## config.mk

```make
export PLATFORM = ihp-sg13g2
export DESIGN_NAME = port_share_rr_arbiter
export DESIGN_NICKNAME = d
export VERILOG_FILES = /design/src/rtl/port_share_rr_arbiter.sv
export SDC_FILE = /design/constraint.sdc
export NUM_CORES = 1
export LEC_CHECK = 0
export ABC_AREA = 1
export BUFFER_PORTS_ARGS = -buffer_cell sg13g2_buf_2
export CAP_MARGIN = 10
export CORE_AREA = 20 20 83 86
export DETAILED_ROUTE_END_ITERATION = 10
export DIE_AREA = 0 0 103 106
export PLACE_DENSITY = 0.66
export SLEW_MARGIN = 20
export SYNTH_ARGS = -nofsm -noshare
export SYNTH_HDL_FRONTEND = slang
export SYNTH_SLANG_ARGS = --single-unit
```

## constraint.sdc

```tcl
create_clock -name clk -period 2.14 [get_ports clk]
set_input_delay 0.214 -clock clk [delete_from_list [all_inputs] [get_ports clk]]
set_output_delay 0.214 -clock clk [all_outputs]
set_load 0.01 [all_outputs]
```

## src/rtl/port_share_rr_arbiter.sv

```systemverilog
// Round-robin arbiter with packet lock sharing one downstream port among NUM_REQ requesters.
// Optional stall timeout is enabled by defining PORT_SHARE_ARB_TIMEOUT_EN.
module port_share_rr_arbiter #(
    parameter int NUM_REQ = 4,
    parameter int DATA_W  = 8,
    parameter int TIMEOUT = 15
) (
    input  logic                      clk,
    input  logic                      rst_n,
    input  logic [NUM_REQ-1:0]        req_valid,
    input  logic [NUM_REQ-1:0]        req_last,
    input  logic [NUM_REQ*DATA_W-1:0] req_data,
    output logic [NUM_REQ-1:0]        req_ready,
    output logic                      out_valid,
    output logic [DATA_W-1:0]         out_data,
    output logic                      out_last,
    input  logic                      out_ready,
    output logic [$clog2(NUM_REQ)-1:0] grant_id,
    output logic                      busy,
    output logic                      timeout_pulse
);
    localparam int GW = $clog2(NUM_REQ);

    typedef enum logic {IDLE, LOCKED} state_t;

    state_t          state_q, state_d;
    logic [GW-1:0]   rr_ptr_q, rr_ptr_d;
    logic [GW-1:0]   grant_id_q, grant_id_d;
    logic [GW-1:0]   winner;
    logic [GW-1:0]   next_ptr;
    logic            found;
    logic            g_valid;
    logic            g_last;
    logic            handshake;
    logic            timeout_fire;

    // First valid requester searching upward from rr_ptr, wrapping at NUM_REQ.
    always_comb begin
        found  = 1'b0;
        winner = rr_ptr_q;
        for (int k = 0; k < NUM_REQ; k++) begin
            int idx;
            idx = int'(rr_ptr_q) + k;
            if (idx >= NUM_REQ) idx = idx - NUM_REQ;
            if (!found && req_valid[idx]) begin
                found  = 1'b1;
                winner = GW'(idx);
            end
        end
    end

    assign g_valid   = req_valid[grant_id_q];
    assign g_last    = req_last[grant_id_q];
    assign handshake = (state_q == LOCKED) && g_valid && out_ready;
    assign next_ptr  = (grant_id_q == GW'(NUM_REQ - 1)) ? '0 : grant_id_q + 1'b1;

`ifdef PORT_SHARE_ARB_TIMEOUT_EN
    localparam int CW = $clog2(TIMEOUT + 1);
    logic [CW-1:0] stall_cnt_q, stall_cnt_d;

    assign timeout_fire = (state_q == LOCKED) && !g_valid && (stall_cnt_q == CW'(TIMEOUT - 1));

    always_comb begin
        stall_cnt_d = stall_cnt_q;
        if (state_q != LOCKED || g_valid || timeout_fire) stall_cnt_d = '0;
        else                                              stall_cnt_d = stall_cnt_q + 1'b1;
    end

    always_ff @(posedge clk or negedge rst_n) begin
        if (!rst_n) stall_cnt_q <= '0;
        else        stall_cnt_q <= stall_cnt_d;
    end
`else
    logic unused_timeout;
    assign unused_timeout = (TIMEOUT > 0);
    assign timeout_fire   = 1'b0;
`endif

    always_ff @(posedge clk or negedge rst_n) begin
        if (!rst_n) begin
            state_q    <= IDLE;
            rr_ptr_q   <= '0;
            grant_id_q <= '0;
        end else begin
            state_q    <= state_d;
            rr_ptr_q   <= rr_ptr_d;
            grant_id_q <= grant_id_d;
        end
    end

    always_comb begin
        state_d    = state_q;
        rr_ptr_d   = rr_ptr_q;
        grant_id_d = grant_id_q;
        case (state_q)
            IDLE: begin
                if (found) begin
                    grant_id_d = winner;
                    state_d    = LOCKED;
                end
            end
            LOCKED: begin
                if ((handshake && g_last) || timeout_fire) begin
                    state_d  = IDLE;
                    rr_ptr_d = next_ptr;
                end
            end
            default: state_d = IDLE;
        endcase
    end

    // Locked datapath is a pure mux; everything reads zero outside LOCKED.
    always_comb begin
        req_ready     = '0;
        out_valid     = 1'b0;
        out_data      = '0;
        out_last      = 1'b0;
        busy          = (state_q == LOCKED);
        timeout_pulse = timeout_fire;
        grant_id      = grant_id_q;
        if (state_q == LOCKED) begin
            req_ready[grant_id_q] = out_ready;
            out_valid             = g_valid;
            if (g_valid) begin
                out_data = req_data[grant_id_q*DATA_W +: DATA_W];
                out_last = g_last;
            end
        end
    end
endmodule

```

==> results of run 1 <==
## synthesized netlist by cell type, drive strengths merged
library cell  count  area, µm²
a21o              1       12.7
a21oi            10       96.2
a22oi            20        217
buf               6        102
dfrbpq            5        245
inv              10       61.7
nand2            40        305
nand3             9       81.6
nor2             12       94.3
nor2b             4       39.9
nor3              1       9.07
o21ai             4       36.3
tielo             1       7.26
xnor2             1       14.5
xor2              1       14.5
## flip-flops by register name, summed over array words and instances, names as in the netlist
| register | cells |
|---|---|
| busy | 1 |
| grant_id | 2 |
| rr_ptr_q | 2 |
## layout make-up
type / count / area [µm²] / area share
multi-input cells: 103 / 922 / 0.499
repair buffers: 65 / 579 / 0.313
flip-flops and latches: 5 / 245 / 0.133
inverters: 10 / 61.7 / 0.0334
clock buffers: 3 / 27.2 / 0.0147
tie cells: 1 / 7.26 / 0.00393
clock inverters: 1 / 5.44 / 0.00295
## stage by stage
stage	hold WS [ns]	power, mW	worst slack [ns]
floorplan	0.311	0.735	1.05
global placement	0.330	0.909	0.815
detailed placement	0.335	0.922	0.738
CTS	0.273	0.976	0.574
global route	0.271	1.07	0.429
finish	0.275	0.974	0.593
## logic make-up (layout without fill, tap and decap cells)
group | after synthesis | after routing
AO/OA/AOI/OAI | 35 | 35
XOR/XNOR | 2 | 2
buffers and inverters | 16 | 79
flip-flops | 5 | 5
other | 1 | 1
AND/OR/NAND/NOR | 66 | 66
## how the worst max path moves through the flow
stage	startpoint	to	depth (start not counted)
after floorplan	grant_id[0]	busy	8
after global placement	rr_ptr_q[0]	grant_id[1]	11
after detailed placement	grant_id[0]	out_data[3]	7
after CTS	grant_id[0]	out_data[3]	7
after global routing	grant_id[0]	out_data[5]	7
final	grant_id[0]	out_data[3]	7
## worst register-to-register path: stages, from the launching register on
cell and delay, ns:
dfrbpq_1 0.22, buf_1 0.19, inv_1 0.13, nand2_1 0.05
nand2_1 0.10, nand2_1 0.07, nand2_2 0.07, nor2_2 0.08
nand3_1 0.12, nand2_1 0.06, nand2_1 0.05, nand3_1 0.04
nand2_1 0.05
## power groups by stage
stage | logic (mW) | clock network (mW) | registers [mW]
floorplan | 0.517 | 0 | 0.218
global placement | 0.680 | 0 | 0.229
detailed placement | 0.692 | 0 | 0.230
CTS | 0.694 | 0.0535 | 0.229
global route | 0.778 | 0.0602 | 0.235
finish | 0.693 | 0.0530 | 0.228
## per-layer routing
layer   up-vias  part of all wire  global-route usage
Metal1      553                 -                   -
Metal2      439              0.47               0.139
Metal3       30              0.50              0.0981
Metal4        0             0.024                   0
Metal5        -                 0                   0
==> impl_metrics.tcl, run 1 <==
set metrics [dict create \
    postRouteAntennaNets 0 \
    fmax_mhz 646 \
    nFillCells 262 \
    synth-simple-area-share 0.396 \
    synthMuxAreaShare 0 \
    grt_pass1_vias 1082 \
    vias 1022 \
    syn_nets 168 \
    cts_resized 0 \
    critPathBufInv 3 \
    tapCellCount 0 \
    antenna_cells 0 \
    synthXorXnorAreaFrac 0.0217 \
    cts.sinks 5 \
    dp.cells 184 \
    cp_data_arrival_time_ns 1.33 \
    mostFrequentLayoutCells "62 x buf_2, 36 x nand2_1, 20 x a22oi_1, 10 x nor2_1" \
    netlist_area_um2 1340 \
    pwr-share-clk 0.054 \
    stdcell_count 188 \
    power.density_nw_per_um2 527 \
    cts_root_buf "buf_2" \
    drive_gt1_frac 0.383 \
    grt_pass1_wl_mm 6.88 \
    gp_congestion 0.648 \
    final_util 0.489 \
    tns_ns 0 \
    cts_setup_buffers 0 \
    period_needed_ns 1.55 \
    critPathSlowestCell "nor2b_1" \
    drc 0 \
    hold_path.class "in2async" \
    switching_power_mw 0.482 \
    synthCells 125 \
    wl_per_cell_um 23.7 \
    drv_fanout 0 \
    cp-end-kind "primary output" \
    maxSlewViolCount 0 \
    critPathTopFamily "compound AO/OA/AOI/OAI gates" \
    start_util 0.354 \
    placed_area_um2 1810 \
    track_usage 0.0579 \
    synth_cell_types 24 \
    cts_buffers 3 \
    required_ns 1.93 \
    r2r-end "grant_id[0]" \
    setup_viol 0 \
    synth_comb_area_leader "simple AND/OR/NAND/NOR gates" \
    drtIter0Drc 45 \
    grt_start_max_net_pins 9 \
    final_cell_area_um2 1850 \
    ys_ff_latch 5 \
    coreArea_um2 3770 \
    fin_crit_sh 0.723 \
    clockBufferDepth 2 \
    die_y_um 106 \
    clk_pin_slew_ns 0.04 \
    dp_hpwl_mm 3.88 \
    r2r_start "rr_ptr_q[0]" \
    grt_overflow 0 \
    synth_compound_area_frac 0.271 \
    dr_wl_metal3_mm 2.25 \
    yosysWarnings 1 \
    routed_wl_mm 4.45 \
    worstMarginPinSlew_ns 0.280 \
    ys_seq_area_frac 0.183 \
    avgViaCountPerCell 5.44 \
    relSlewSlack 0.888 \
    cpPeakStageDelay_ns 0.30 \
    p_leak_nw 127 \
    fin_skew_ns 0.00158 \
    rows 16 \
    internal_power_mw 0.492 \
    layout_commonest_cell "buf_2" \
    wl_metal2_mm 2.10 \
    crit_path_max_fanout 8 \
    dr_wl_metal4_um 107 \
    port_buffers 59 \
    cts_tree "done" \
    sw_frac_of_total 0.495 \
    postCtsHoldBufs 0 \
    critical_path_class "reg2out" \
    rsz0062_at_grt "false" \
    area_growth_pct 38.1 \
    io_pins 61 \
    status "finished clean" \
    die-area_um2 10900 \
    path_cells "nor2b_1 -> a22oi_1 -> a21oi_2 -> inv_4 -> buf_1 -> a21oi_1 -> buf_2" \
    ctsHtreeMaxLevel 1 \
    syn_avg_cell_area_um2 10.7 \
    critPathLaunchType "register" \
    die_x_um 103 \
    clk_latency_ns 0.14 \
    first_pass_iters 4 \
    pwr-share-comb 0.712 \
    fin_nets 232 \
    peakVddDrop_v 0.00477 \
    reg2regPathDepth 12 \
    antenna_found_initial 0 \
    hold_violations 0 \
    cap_violations 0 \
    r2r_setup_slack_ns 0.77 \
    seqPwrFrac 0.234 \
]
(Power assumes the default switching activity.)
==> run 2: changes to the inputs <==
--- a/config.mk
+++ b/config.mk
@@ -5,13 +5,12 @@
 export SDC_FILE = /design/constraint.sdc
 export NUM_CORES = 1
 export LEC_CHECK = 0
-export ABC_AREA = 1
+export ABC_AREA = 0
 export BUFFER_PORTS_ARGS = -buffer_cell sg13g2_buf_2
 export CAP_MARGIN = 10
 export CORE_AREA = 20 20 83 86
 export DETAILED_ROUTE_END_ITERATION = 10
 export DIE_AREA = 0 0 103 106
-export PLACE_DENSITY = 0.66
 export SLEW_MARGIN = 20
 export SYNTH_ARGS = -nofsm -noshare
 export SYNTH_HDL_FRONTEND = slang
==> constraint.sdc (replaced) <==
create_clock -name clk -period 1.3 [get_ports clk]
set_input_delay 0.13 -clock clk [delete_from_list [all_inputs] [get_ports clk]]
set_output_delay 0.13 -clock clk [all_outputs]
set_load 0.01 [all_outputs]
==> impl_metrics.tcl, run 2 <==
set metrics [dict create \
    die_x_um 103 \
    path_cells "buf_2 -> buf_1 -> mux4_1 -> nor2b_1 -> buf_2" \
    cts_setup_buffers 0 \
    critPathSlowestCell "mux4_1" \
    worstMarginPinSlew_ns 0.236 \
    dp_hpwl_mm 3.60 \
    period_needed_ns 1.21 \
    synth_top_area_cell "mux4_1" \
    hold-worst-slack_ns 0.210 \
    synth_comb_area_leader "multiplexers" \
    fin_skew_ns 0.00718 \
    critPathTopFamily "buffers and inverters" \
    critPathBufInv 3 \
    drtIter0Drc 41 \
    relSlewSlack 0.906 \
    stdcell_count 133 \
    required_ns 1.17 \
    drv_fanout 0 \
    cts_resized 0 \
    rows 16 \
    grt_pass1_vias 712 \
    synthMuxAreaShare 0.357 \
    cp-end-kind "primary output" \
    drive_gt1_frac 0.481 \
    synth_cell_types 22 \
    synthCells 68 \
    syn_nets 111 \
    gp_congestion 0.583 \
    netlist_area_um2 1120 \
    multi_input_area_um2 767 \
    antenna_cells 0 \
    synthXorXnorAreaFrac 0.0130 \
    maxSlewViolCount 0 \
    yosysMostFrequentCell "mux4_1" \
    power.density_nw_per_um2 809 \
    synth-simple-area-share 0.238 \
    die_y_um 106 \
    wl_per_cell_um 30.2 \
    antenna_found_initial 0 \
    peakVddDrop_v 0.00614 \
    die-area_um2 10900 \
    mostFrequentLayoutCells "63 x buf_2, 10 x mux4_1, 9 x nor2b_1" \
    first_pass_iters 4 \
    critPathMostFrequentCell "buf_2" \
    avgViaCountPerCell 5.30 \
    critical_path_class "reg2out" \
    ys_seq_area_frac 0.219 \
    clk_latency_ns 0.14 \
    ctsHtreeMaxLevel 1 \
    coreArea_um2 3770 \
    synth_compound_area_frac 0.0778 \
    fin_nets 177 \
    placed_area_um2 1630 \
    yosysWarnings 1 \
    grt_overflow 0 \
    dp_slack_ns 0.245 \
    dp.cells 129 \
    postCtsHoldBufs 0 \
    cts.sinks 5 \
    ff_latch_area_um2 247 \
    fmax_mhz 828 \
    port_buffers 59 \
    grt_start_max_net_pins 8 \
    area_growth_pct 49.1 \
    cpPeakStageDelay_ns 0.24 \
    syn_avg_cell_area_um2 16.5 \
    setup_viol 0 \
    cap_violations 0 \
    track_usage 0.0525 \
    cts_tree "done" \
    postRouteAntennaNets 0 \
    routed_wl_mm 4.01 \
    p_leak_nw 139 \
    final_cell_area_um2 1670 \
    io_pins 61 \
    layout_commonest_cell "buf_2" \
    cts_root_buf "buf_2" \
    clockBufferDepth 2 \
    synth_area_leaders "mux4_1 34%, dfrbpq_1 22%, nor2b_1 7.3%" \
    nFillCells 251 \
    status "finished clean" \
    tapCellCount 0 \
    cts_buffers 3 \
    ys_ff_latch 5 \
    hold_path.class "in2async" \
    yosys-top-cells-count "10 x mux4_1, 9 x nor2b_1, 6 x nand2_1" \
    hold_violations 0 \
    synth_top_area_share 0.340 \
    vias 705 \
    start_util 0.297 \
    setup_ws_ns 0.0922 \
    ys.flop_type "dfrbpq_1" \
    crit_path_max_fanout 7 \
    cp_data_arrival_time_ns 1.08 \
    rsz0062_at_grt "false" \
    grt_pass1_wl_mm 5.84 \
    critPathLaunchType "register" \
    fin_crit_sh 0.929 \
    drc 0 \
    clk_pin_slew_ns 0.04 \
    tns_ns 0 \
]
-- run 2: changes by cell type in the layout (fill, tap and decap cells not counted), moves of 5 or more --
cell     change
a22oi_1     -20
mux4_1      +10
nor2_1       -5
nand3_1      -8
a21oi_1      -6
nand2_1     -30
nor2b_1      +6
-- run 2: stage by stage --
stage,utilization,power [mW]
after global placement,0.433,1.26
after floorplan,-,1.01
after global routing,0.442,1.45
after CTS,0.442,1.36
final,0.442,1.35
after detailed placement,0.433,1.27
-- run 2: cell type report --
class | instances | share of cell area
inverter | 5 | 0.0163
multi-input combinational | 52 | 0.460
sequential | 5 | 0.148
clock buffer | 3 | 0.0163
tie | 1 | 0.00435
timing repair buffer | 66 | 0.352
clock inverter | 1 | 0.00326
-- run 2: worst paths after layout --
| kind | from | endpoint | slack (ns) | cells past startpoint |
|---|---|---|---|---|
| worst max register to register | grant_id[0] | rr_ptr_q[0] | 0.27 | 4 |
| min in group clk | out_ready | rr_ptr_q[0] | 0.25 | 3 |
| worst max-delay path | grant_id[0] | out_data[5] | 0.09 | 5 |
| worst min-delay path | rst_n | grant_id[1] | 0.21 | 1 |
| max in group asynchronous | rst_n | busy | 1.06 | 1 |
| worst min register to register | rr_ptr_q[0] | rr_ptr_q[0] | 0.35 | 2 |
-- run 2: report_power, final --
group / internal, mW / switching, mW / total [mW]
clock network: 0.0476 / 0.0405 / 0.0882
logic: 0.541 / 0.358 / 0.899
registers: 0.298 / 0.0647 / 0.363
total: 0.887 / 0.463 / 1.35
-- run 2: cell families (layout without fill, tap and decap cells) --
kind of cell | count (synthesis) | in the layout
simple gates | 31 | 31
mux | 11 | 11
buf+inv | 10 | 75
compound gates | 9 | 9
flops | 5 | 5
other cells | 1 | 1
xor+xnor | 1 | 1
-- run 2: metal layers --
metal   vias to the layer above  part of all wire  wire length [µm]  global-route usage
Metal1                      387                 -                 -                   -
Metal2                      312              0.63              2540               0.154
Metal3                        6              0.36              1450              0.0688
Metal4                        0            0.0057                23                   0
Metal5                        -                 0                 0                   0
==> run 3: changes to the inputs <==
--- a/config.mk
+++ b/config.mk
@@ -8,9 +8,9 @@
 export ABC_AREA = 0
 export BUFFER_PORTS_ARGS = -buffer_cell sg13g2_buf_2
 export CAP_MARGIN = 10
-export CORE_AREA = 20 20 83 86
+export CORE_AREA = 24 24 87 90
 export DETAILED_ROUTE_END_ITERATION = 10
-export DIE_AREA = 0 0 103 106
+export DIE_AREA = 0 0 111 114
 export SLEW_MARGIN = 20
 export SYNTH_ARGS = -nofsm -noshare
 export SYNTH_HDL_FRONTEND = slang
==> impl_metrics.tcl, run 3 (synthesis gave the netlist of run 2 again) <==
set metrics [dict create \
    status "finished clean" \
    final_cell_area_um2 1660 \
    dp_slack_ns 0.133 \
    grt_pass1_vias 760 \
    relSlewSlack 0.890 \
    tns_ns 0 \
    rsz0062_at_grt "false" \
    die-area_um2 12700 \
    vias 736 \
    switching_power_mw 0.478 \
    pwr-share-clk 0.065 \
    avgViaCountPerCell 5.62 \
    hold_violations 0 \
    placed_area_um2 1620 \
    setup_ws_ns 0.0738 \
    internal_power_mw 0.885 \
    grt_pass1_wl_mm 5.86 \
    clockBufferDepth 2 \
    critical_path_class "reg2out" \
    fmax_mhz 816 \
    mostFrequentLayoutCells "65 x buf_2, 10 x mux4_1, 9 x nor2b_1, 6 x inv_1" \
    track_usage 0.0453 \
    fin_crit_sh 0.943 \
    area_growth_pct 48.3 \
    drc 0 \
    p_leak_nw 146 \
    required_ns 1.17 \
    antenna_cells 0 \
    postRouteAntennaNets 0 \
    coreArea_um2 3800 \
    setup_viol 0 \
    final_util 0.437 \
    peakVddDrop_v 0.00960 \
    fin_skew_ns 0.00448 \
    cts_tree "done" \
    critPathLaunchType "register" \
    seqPwrFrac 0.267 \
    drtIter0Drc 51 \
    rows 16 \
    drive_gt1_frac 0.504 \
    cap_violations 0 \
    sw_frac_of_total 0.350 \
    first_pass_iters 4 \
    crit_path_max_fanout 8 \
    antenna_found_initial 0 \
    die_x_um 111 \
    r2r_setup_slack_ns 0.22 \
    pwr-share-comb 0.668 \
    power_mw 1.36 \
    dp_hpwl_mm 3.73 \
    routed_wl_mm 4.22 \
    start_util 0.294 \
    io_pins 61 \
    ctsHtreeMaxLevel 1 \
    grt_start_max_net_pins 9 \
    r2r-end "rr_ptr_q[1]" \
    period_needed_ns 1.23 \
    worstMarginPinSlew_ns 0.277 \
    hold_path.class "in2async" \
    layout_commonest_cell "buf_2" \
    drv_fanout 0 \
    cts_setup_buffers 0 \
    gp_congestion 0.628 \
    clk_pin_slew_ns 0.04 \
    cp_data_arrival_time_ns 1.10 \
    r2r_start "grant_id[0]" \
    die_y_um 114 \
    cp-end-kind "primary output" \
    power.density_nw_per_um2 821 \
    clk_latency_ns 0.15 \
    wl_per_cell_um 32.2 \
    fin_nets 175 \
    crit_start "grant_id[1]" \
    reg2regPathDepth 4 \
    tapCellCount 0 \
    maxSlewViolCount 0 \
    cts.sinks 5 \
    port_buffers 59 \
    cts_buffers 3 \
    cts_root_buf "buf_2" \
    grt_overflow 0 \
]
## run 3: metrics by stage
stage	std cells	hold WS (ns)
final	131	0.195
after detailed placement	127	0.325
after global placement	127	0.316
after CTS	131	0.194
after floorplan	68	0.227
after global routing	131	0.188
## run 3: layout make-up
class	instances	area [µm²]
Fill cell	237	2140
Multi-Input combinational cell	52	771
Timing Repair Buffer	64	577
Sequential cell	5	245
Clock buffer	3	27.2
Inverter	5	27.2
Tie cell	1	7.26
Clock inverter	1	5.44
## run 3: timing repair
item,in CTS,in global routing
endpoints found under the setup margin,4,6
gates resized for setup,1,2
hold buffers,0,0
## run 3: layer usage
layer	up-vias	GRT usage	wire [µm]	share of wire
Metal1	383	-	-	-
Metal2	330	0.115	2230	0.53
Metal5	-	0	0	0
Metal3	23	0.0719	1930	0.46
Metal4	0	0	62	0.015
## run 3: worst max path at each step
stage | to | cells after the start
after floorplan | rr_ptr_q[1] | 4
after global placement | out_data[4] | 4
after detailed placement | out_data[2] | 4
after CTS | req_ready[1] | 5
after global routing | out_data[6] | 4
final | out_data[2] | 4
## run 3: power groups by stage
stage	registers (mW)	logic, mW	clock network [mW]
global placement	0.361	0.894	0
finish	0.363	0.911	0.0886
CTS	0.363	0.906	0.0892
global route	0.371	0.978	0.0997
detailed placement	0.365	0.901	0
floorplan	0.340	0.665	0
## run 3: worst max-delay path, stage by stage (launching register included)
cell      delay (ns)
dfrbpq_1        0.31
buf_2           0.22
mux4_1          0.27
nor2b_1         0.08
buf_2           0.08
